<file path="config.mk">
export PLATFORM = ihp-sg13g2
export DESIGN_NAME = execute_muldiv
export DESIGN_NICKNAME = d
export VERILOG_FILES = /design/src/rtl/execute_muldiv.sv
export SDC_FILE = /design/constraint.sdc
export NUM_CORES = 2
export LEC_CHECK = 0
export BUFFER_PORTS_ARGS = -buffer_cell sg13g2_buf_2
export CAP_MARGIN = 20
export CORE_MARGIN = 20
export CORE_UTILIZATION = 59
export DETAILED_ROUTE_END_ITERATION = 10
export PLACE_DENSITY = 0.8
export SLEW_MARGIN = 20
export SYNTH_ARGS = -nofsm -noshare
export SYNTH_HDL_FRONTEND = slang
export SYNTH_SLANG_ARGS = --single-unit
</file>
<file path="constraint.sdc">
create_clock -name clk -period 3.5 [get_ports clk]
set_input_delay 0.35 -clock clk [delete_from_list [all_inputs] [get_ports clk]]
set_output_delay 0.35 -clock clk [all_outputs]
set_load 0.02 [all_outputs]
</file>
<file path="src/rtl/execute_muldiv.sv">
// execute_muldiv: multi-cycle RV64M multiply/divide unit sitting beside the ALU.
// Handles MUL/MULH/MULHSU/MULHU/DIV/DIVU/REM/REMU and their W forms, one bit
// per cycle, and holds the result until the memory-stage side accepts it.
// Optional build macro: EXEC_MULDIV_EARLY_OUT_EN -- divide by zero and
// multiply by zero skip the iteration and complete one cycle after accept.
module execute_muldiv #(
  parameter int XLEN  = 64,
  parameter int CNT_W = 7
) (
  input  logic            clk,
  input  logic            reset_n,
  input  logic            in_valid,
  output logic            in_ready,
  input  logic [2:0]      op,
  input  logic            is_word,
  input  logic [XLEN-1:0] srca,
  input  logic [XLEN-1:0] srcb,
  input  logic            flush,
  output logic            out_valid,
  input  logic            out_ready,
  output logic [XLEN-1:0] result,
  output logic            busy
);

  typedef enum logic [1:0] {IDLE, CALC, DONE} stateT;

  localparam int SHW = XLEN - 32;

  stateT             state, stateNext;
  logic              accept, lastStep, calcEn;
  logic [CNT_W-1:0]  counter;
  logic [2:0]        opReg;
  logic              wordReg, negA, negB;
  logic [2*XLEN-1:0] accReg, accStep, prodSigned;
  logic [XLEN-1:0]   shiftReg, shiftStep, opBReg, resultReg;
  logic [XLEN-1:0]   remMag, rawRes, finalRes;
  logic [XLEN:0]     divPartial;
  logic [XLEN+1:0]   divDiff;
  logic              isDivIn, aSignedIn, bSignedIn, aNegIn, bNegIn;
  logic [XLEN-1:0]   aExt, bExt, aMag, bMag, shiftInit;

  // Operand preparation: extend word operands, take magnitudes, left-align the
  // iterated operand so the first step always sees its most significant bit.
  // NOTE: every signal written here gets a value on every path, so no latches.
  always_comb begin
    isDivIn   = op[2];
    aSignedIn = isDivIn ? ~op[0] : (~is_word & ((op == 3'd1) | (op == 3'd2)));
    bSignedIn = isDivIn ? ~op[0] : (~is_word & (op == 3'd1));
    if (is_word) begin
      aExt = {{SHW{aSignedIn & srca[31]}}, srca[31:0]};
      bExt = {{SHW{bSignedIn & srcb[31]}}, srcb[31:0]};
    end else begin
      aExt = srca;
      bExt = srcb;
    end
    aNegIn    = aSignedIn & aExt[XLEN-1];
    bNegIn    = bSignedIn & bExt[XLEN-1];
    aMag      = aNegIn ? -aExt : aExt;
    bMag      = bNegIn ? -bExt : bExt;
    shiftInit = is_word ? (aMag << SHW) : aMag;
  end

`ifdef EXEC_MULDIV_EARLY_OUT_EN
  logic            earlyHit;
  logic [XLEN-1:0] earlyResult;

  // Zero-operand shortcut: the answer is known from the operands alone.
  always_comb begin
    earlyHit = isDivIn ? (bExt == '0) : ((aExt == '0) | (bExt == '0));
    if (!isDivIn)   earlyResult = '0;
    else if (op[1]) earlyResult = is_word ? {{SHW{srca[31]}}, srca[31:0]} : srca;
    else            earlyResult = '1;
  end
`endif

  // State register.
  // NOTE: sequential state uses non-blocking assignments so every flop samples
  // the pre-edge values regardless of statement order.
  always_ff @(posedge clk or negedge reset_n) begin
    if (!reset_n) state <= IDLE;
    else          state <= stateNext;
  end

  // Next-state logic; flush wins over everything, including a new request.
  always_comb begin
    stateNext = state;
    accept    = 1'b0;
    lastStep  = 1'b0;
    if (flush) begin
      stateNext = IDLE;
    end else begin
      unique case (state)
        IDLE: if (in_valid) begin
          accept = 1'b1;
`ifdef EXEC_MULDIV_EARLY_OUT_EN
          stateNext = earlyHit ? DONE : CALC;
`else
          stateNext = CALC;
`endif
        end
        CALC: if (counter == CNT_W'(1)) begin
          lastStep  = 1'b1;
          stateNext = DONE;
        end
        DONE: if (out_ready) stateNext = IDLE;
        default: stateNext = IDLE;
      endcase
    end
  end

  assign calcEn    = (state == CALC) && !flush;
  assign in_ready  = (state == IDLE);
  assign busy      = (state != IDLE);
  assign out_valid = (state == DONE);
  assign result    = resultReg;

  // One iteration: MSB-first shift-add for multiply, restoring step for divide.
  always_comb begin
    divPartial = {accReg[XLEN-1:0], shiftReg[XLEN-1]};
    divDiff    = {1'b0, divPartial} - {2'b00, opBReg};
    if (opReg[2]) begin
      accStep   = {{(XLEN-1){1'b0}}, divDiff[XLEN+1] ? divPartial : divDiff[XLEN:0]};
      shiftStep = {shiftReg[XLEN-2:0], ~divDiff[XLEN+1]};
    end else begin
      accStep   = (accReg << 1) + (shiftReg[XLEN-1] ? {{XLEN{1'b0}}, opBReg} : '0);
      shiftStep = shiftReg << 1;
    end
  end

  // Result formation from the final iteration's values. Signed overflow needs
  // no special case: |min|/1 negated back is min, remainder 0. A signed
  // remainder by zero re-applies the dividend sign to |dividend|, giving the
  // dividend back; only the quotient needs the explicit all-ones override.
  always_comb begin
    prodSigned = (negA ^ negB) ? -accStep : accStep;
    remMag     = accStep[XLEN-1:0];
    if (opReg[2]) begin
      if (opReg[1])              rawRes = negA ? -remMag : remMag;
      else if (opBReg == '0)     rawRes = '1;
      else                       rawRes = (negA ^ negB) ? -shiftStep : shiftStep;
    end else if (wordReg || (opReg[1:0] == 2'd0)) begin
      rawRes = prodSigned[XLEN-1:0];
    end else begin
      rawRes = prodSigned[2*XLEN-1:XLEN];
    end
    finalRes = wordReg ? {{SHW{rawRes[31]}}, rawRes[31:0]} : rawRes;
  end

  // Datapath: latch the request on accept, iterate in CALC, register the result.
  always_ff @(posedge clk or negedge reset_n) begin
    if (!reset_n) begin
      counter   <= '0;
      opReg     <= '0;
      wordReg   <= 1'b0;
      negA      <= 1'b0;
      negB      <= 1'b0;
      accReg    <= '0;
      shiftReg  <= '0;
      opBReg    <= '0;
      resultReg <= '0;
    end else if (accept) begin
      counter  <= is_word ? CNT_W'(32) : CNT_W'(XLEN);
      opReg    <= op;
      wordReg  <= is_word;
      negA     <= aNegIn;
      negB     <= bNegIn;
      accReg   <= '0;
      shiftReg <= shiftInit;
      opBReg   <= bMag;
`ifdef EXEC_MULDIV_EARLY_OUT_EN
      if (earlyHit) resultReg <= earlyResult;
`endif
    end else if (calcEn) begin
      counter  <= counter - CNT_W'(1);
      accReg   <= accStep;
      shiftReg <= shiftStep;
      if (lastStep) resultReg <= finalRes;
    end
  end

endmodule

</file>
---- Yosys cells after proc, flatten, opt, wreduce, memory -nomap -nowiden ----
Cells that the tools add are included.
operators by class
  add/sub/neg operators ................... 8
  eq/ne operators ......................... 8
  mux-type cells .......................... 37
  bitwise logic cells ..................... 12
  reduce and logical (&&, ||, !) cells .... 10
operator list
  cell                 number
  $mux 64              15
  $mux 128             2
  $neg 64->64          4
  $mux 127             2
  $add 128x64->128     1
  $neg 128->128        1
  $sub 65x64->66       1
  $mux 65              1
  $logic_not 64->1     1
  $mux 7               3
  $mux 1               9
  $mux 2               4
  $eq 7x1->1 const B   1
  $sub 7x1->7 const B  1
  $and 1x1->1          6
  $ne 3x2->1 const B   2
  $pmux 2 s3           1
  $reduce_and 3->1     2
  $logic_not 2->1      2
  $not 1->1            4
  $reduce_bool 2->1    2
  $eq 3x1->1 const B   1
  $eq 3x2->1 const B   1
  $ne 3x3->1 const B   1
  7 further kinds      7
word-level totals
  register bits after elaboration ......... 334
  input port bits ......................... 137
  output and inout bits ................... 67
  logic and storage cells ................. 85

---- Depth between registers and ports, before layout ----
  depth after elaboration ................. 10
  mapped depth ............................ 33
  gate-level depth less buffers ........... 19

---- Worst setup path after synthesis ----
No wires, ideal clock.
  path type ............................... register to register
  start point ............................. register shiftReg[63]
  end point ............................... register resultReg[4] (netlist: result[4])
  library setup time ...................... 0.126 ns
  arrival ................................. 3.604 ns
  data required time ...................... 3.374 ns
  setup slack ............................. -0.231 ns
  stages on the path, launching flop included .. 30
  buffers on the path ..................... 10
  clock period less this slack ............ 3.731 ns
  cells stage by stage .................... dfrbpq_1 buf_4 nand2b_1 a221oi_1 nor4_2 a22oi_1 buf_8 a21o_1 buf_4 a21oi_2 nor4_2 buf_4 a21oi_2 xnor2_1 buf_4 nand4_1 buf_2 or4_1 buf_4 or4_1 buf_4 nor4_2 and4_1 buf_2 nand3b_1 buf_1 nor3_1 mux2_1 a221oi_1 o21ai_1
between the ends
  word-level cells in the longest chain between the ends .. 9
  elaborated cells between the ends (all ways) .. 18
  those cells by class .................... 5 x add/sub; 12 x mux; 1 x bitwise
ends and longest elaborated chain
  what                                                      line  text
  from (decl)                                               35    logic [XLEN-1:0] shiftReg, shiftStep, opBReg, resultReg;
  from (signal assigned)                                    168   shiftReg <= shiftInit;
  from (signal assigned)                                    176   shiftReg <= shiftStep;
  branches (longest 7 deep; another with $add 128x64->128)  --
  $mux 64 (*)                                               137   if (opReg[2]) begin
  $mux 64 (*)                                               146   finalRes = wordReg ? {{SHW{rawRes[31]}}, rawRes[31:0]} : rawRes;
  to (signal assigned)                                      177   if (lastStep) resultReg <= finalRes;
  to (decl)                                                 35
Mark *: on every way between the ends.
A chain may end at the register's enable or synchronous reset.

---- Worst setup path after layout ----
  start point ............................. register accReg[4]
  end point ............................... register resultReg[2] (netlist: result[2])
between the ends
  word-level cells in the longest chain between the ends .. 9
  elaborated cells between the ends (all ways) .. 17
  those cells by class .................... 5 x add/sub; 11 x mux; 1 x bitwise
ends and longest elaborated chain
  what                                                      line  text
  from (decl)                                               34    logic [2*XLEN-1:0] accReg, accStep, prodSigned;
  from (signal assigned)                                    175   accReg <= accStep;
  branches (longest 7 deep; another with $add 128x64->128)  --
  $mux 64 (*)                                               137
  $mux 64 (*)                                               146
Marks and branches as above.

==> metrics.md <==
| Metric | Value |
|---|---|
| Status | `finished with violations` |
| Failing checks | `negative setup slack` |
| Crit end category | `register` |
| Final estimated routing congestion in global placement | `0.659` |
| Library cell occupying the most area in the post-synthesis netlist | `dfrbpq_1` |
| Most area-consuming cells after synthesis | `dfrbpq_1 (22%), o21ai_1 (8.6%), buf_1 (7.6%), a21oi_1 (6.3%), nand2_1 (6.2%)` |
| Number of library cell types mapped by synthesis | `34` |
| Clock root buffer master | `buf_16` |
| Metal3 usage | `0.320` |
| Slack of the worst reg-to-reg path | `-0.72 ns` |
| CP max FO | `6` |
| Vias in the first global route | `51100` |
| Core area | `around 130000 um^2` |
| Clock insertion delay at the later pin of the skew report | `about 0.3 ns` |
| Post-placement worst setup slack | `-0.612 ns` |
| Most instantiated library cell after synthesis | `buf_1` |
| FF/Latch Area | `about 16000 um^2` |
| CP Data Required Time | `~3.7 ns` |
| RSZ-0062 raised after global routing | `yes` |
| Slew at the pin closest to its max-slew limit | `0.711 ns` |
| Final worst setup slack | `-0.717 ns` |
| Power spent charging and discharging nets | `between 10 and 15 mW` |
| Post-DRT Antenna Nets | `0` |
| Top cells by instance count after synthesis | `buf_1 (779), o21ai_1 (707), nand2_1 (641)` |
| Reg-to-Reg End | `result[2]$_DFFE_PN0P_` |
| GR Util Metal4 | `0.0460` |
| Htree depth | `3` |
| Number of nets in the finished design | `between 8000 and 9000` |
| Switching share of power | `0.461` |
| Maximum clock path buffer count | `3` |
| Number of failing setup endpoints in the final timing report | `64` |
| Via density | `around 7.1` |
| Min-delay src | `flush` |
| Flop pwr share | `0.243` |
| Post-Route WL | `258000 um` |
| HPWL Detailed | `a little over 200000 um` |
| Routed via count | `56900` |
| Metal2 Use GR | `0.437` |
| Final period utilization | `1.20` |
| Die height | `396 um` |
| TritonCTS clock tree | `built` |
| Max_slew headroom | `0.717` |
| Count of endpoints failing hold in the final timing report | `0` |
| Worst reg2reg startpoint | `accReg[4]$_DFFE_PN0P_` |
| Row Count | `93` |
| Class of the most critical setup path | `register to register` |
| Worst ir drop on vdd | `15.2 mV` |
| Internal power | `between 15 and 20 mW` |
| Signed area change from the synthesized netlist to the final layout | `21.3%` |
| Period minus WS final | `between 4 and 5 ns` |
| Total of buffers placed on input and output ports | `around 200` |
| Post-route DRC | `0` |
| Synth warnings | `1` |
| Synthesized area per cell | `around 12 um^2` |
| Area of the mapped netlist | `~75000 um^2` |
| Area occupied by multi-input gates | `49800 um^2` |
| Total nets after synthesis | `roughly 6600` |
| Max-cap violations | `0` |
| Share of the synthesized area in the top cell type | `0.219` |
| Post-synthesis instance total | `around 6500` |
| Initial drt markers | `about 7000` |
| Hold Slack | `just under 0.2 ns` |
| Chip Width | `~400 um` |
| Timing endpoint of the critical path | `result[2]$_DFFE_PN0P_` |
| Path class of the lowest-slack min-delay path | `input pin to register` |
| Floorplan die area | `157000 um^2` |
| Antenna violations before repair | `0` |
| Maximum clock frequency | `roughly 240 MHz` |
| CTS sink cnt | `334` |
| Remaining global-route overflow | `0` |
| Total global routing track utilization | `0.200` |
| Tapcells inserted | `0` |
| Sequential element share of the synthesized area | `0.219` |
| Number of iterations in the first detailed-routing pass | `6` |
| Kind of start point of the critical path | `register` |
| DR WL/cell | `about 32 um` |
| Number of max-fanout violations in the final report | `0` |
| Number of I/O pins | `about 200` |
| Static power due to leakage | `around 2800 nW` |
| Busiest layer in global routing | `Metal2` |
| Most used flip-flop cell after synthesis | `dfrbpq_1` |
| Initial Util | `0.598` |
| Total power divided by cell area | `between 300 and 400 nW/um^2` |
| Number of max-slew violations in the final report | `0` |
| Filler cell count in the final layout | `~5800` |
| Data arrival time at the worst-slack endpoint | `4.39 ns` |
| Post-synthesis sequential element count | `around 330` |
| Cts bufs inserted | `51` |
| Combinational cell fraction of total power | `0.636` |
| Reg clk slew, reported paths | `approximately 0.030 ns` |
| Ant diodes | `0` |
| First-pass GRT wire length | `371000 um` |
| Final Skew | `approximately 0.021 ns` |
| Worst Reg-to-Reg Cells | `25` |
| Share of post-route cells with drive strength above 1 | `0.105` |
| Clock share of power | `0.121` |
| CP Launch Point | `accReg[4]$_DFFE_PN0P_` |
| Maximum number of pins on one net before global-route repair | `9` |
| Hold Buf Count CTS | `0` |
## cells by family after synthesis
group / Yosys count / share of synthesized area
AO/OA/AOI/OAI: 1788 / 0.242
flip-flops: 334 / 0.219
AND/OR/NAND/NOR: 2513 / 0.296
multiplexers: 88 / 0.0213
buffers and inverters: 1297 / 0.129
XOR/XNOR: 481 / 0.0933
## power by group through the flow
stage / Clock, mW / Combinational [mW] / Sequential, mW
6_report: 3.70 / 19.4 / 7.40
5_1_grt: 3.80 / 20.4 / 7.47
4_1_cts: 3.66 / 18.1 / 7.35
3_5_place_dp: 0 / 17.5 / 7.37
3_3_place_gp: 0 / 17.1 / 7.34
2_1_floorplan: 0 / 10.8 / 6.95
## registers in the layout, indices dropped and copies added, names as in the netlist
| signal | flops |
|---|---|
| state | 2 |
| negB | 1 |
| accReg | 127 |
| opReg | 3 |
| opBReg | 64 |
| shiftReg | 64 |
| counter | 7 |
| result | 64 |
| wordReg | 1 |
| negA | 1 |
## metal layers
layer | vias to the layer above | wire length, um
Metal4 | 502 | 42500
Metal2 | 25400 | 97000
Metal5 | - | 6640
Metal3 | 5715 | 112000
Metal1 | 25300 | -
## worst max-delay path: stages (launching register included)
cell and delay, ns:
dfrbpq_2 0.22, xnor2_1 0.15, nand4_1 0.19, nor4_2 0.18, a22oi_1 0.19, buf_1 0.11
buf_4 0.09, a21o_2 0.16, a221oi_1 0.15, buf_2 0.13, nor3_1 0.05, xnor2_1 0.13
a22oi_1 0.15, xor2_1 0.17, and4_1 0.21, nand4_1 0.25, nor4_2 0.17, buf_2 0.13
and4_1 0.19, buf_2 0.12, nand3b_1 0.20, buf_4 0.16, o21ai_1 0.15, xor2_1 0.12
a221oi_1 0.22, o21ai_1 0.08
## placed cells by master (no fill, tap or decap), types with 188 or more instances in the layout
| cell type | n |
|---|---|
| a22oi_1 | 256 |
| inv_1 | 309 |
| buf_1 | 1860 |
| nand3_1 | 215 |
| xnor2_1 | 294 |
| o21ai_1 | 707 |
| dfrbpq_1 | 315 |
| a221oi_1 | 188 |
| a21oi_1 | 461 |
| nand2_1 | 622 |
| buf_2 | 443 |
| nor2_1 | 467 |
| nor3_1 | 201 |
## worst min path at each step
| stage | end | depth (start not counted) |
|---|---|---|
| after global placement | result[1]$_DFFE_PN0P_ | 2 |
| final | state[1]$_DFFE_PN0P_ | 2 |
| after detailed placement | result[4]$_DFFE_PN0P_ | 2 |
| after floorplan | accReg[109]$_DFFE_PN0P_ | 2 |
| after global routing | state[1]$_DFFE_PN0P_ | 2 |
| after CTS | state[1]$_DFFE_PN0P_ | 2 |
## through the flow
step / util / std cells / power (mW) / area (um^2) / setup TNS (ns)
after global placement: 0.680 / 7760 / 24.4 / 85000 / -25.38
final: 0.726 / 8002 / 30.5 / 90800 / -35.00
after detailed placement: 0.680 / 7761 / 24.9 / 85000 / -34.47
after global routing: 0.726 / 8002 / 31.6 / 90800 / -45.61
after floorplan: - / 6501 / 17.8 / 75200 / -2.28
after CTS: 0.717 / 7954 / 29.1 / 89700 / -18.13
## layout make-up
class | count | area share
Multi-Input combinational cell | 4870 | 0.549
Timing Repair Buffer | 2427 | 0.223
Sequential cell | 334 | 0.181
Clock buffer | 57 | 0.0285
Inverter | 313 | 0.0189
Clock inverter | 1 | 0.0000800
## what timing repair did
action / 4_1_cts / 5_1_grt
gates resized for setup: 185 / 129
endpoints found under the setup margin: 68 / 80
cloned: 0 / 0
setup buffers: 141 / 62
pin swaps: 173 / 168
Note: power is estimated with default switching activity, not from simulation.
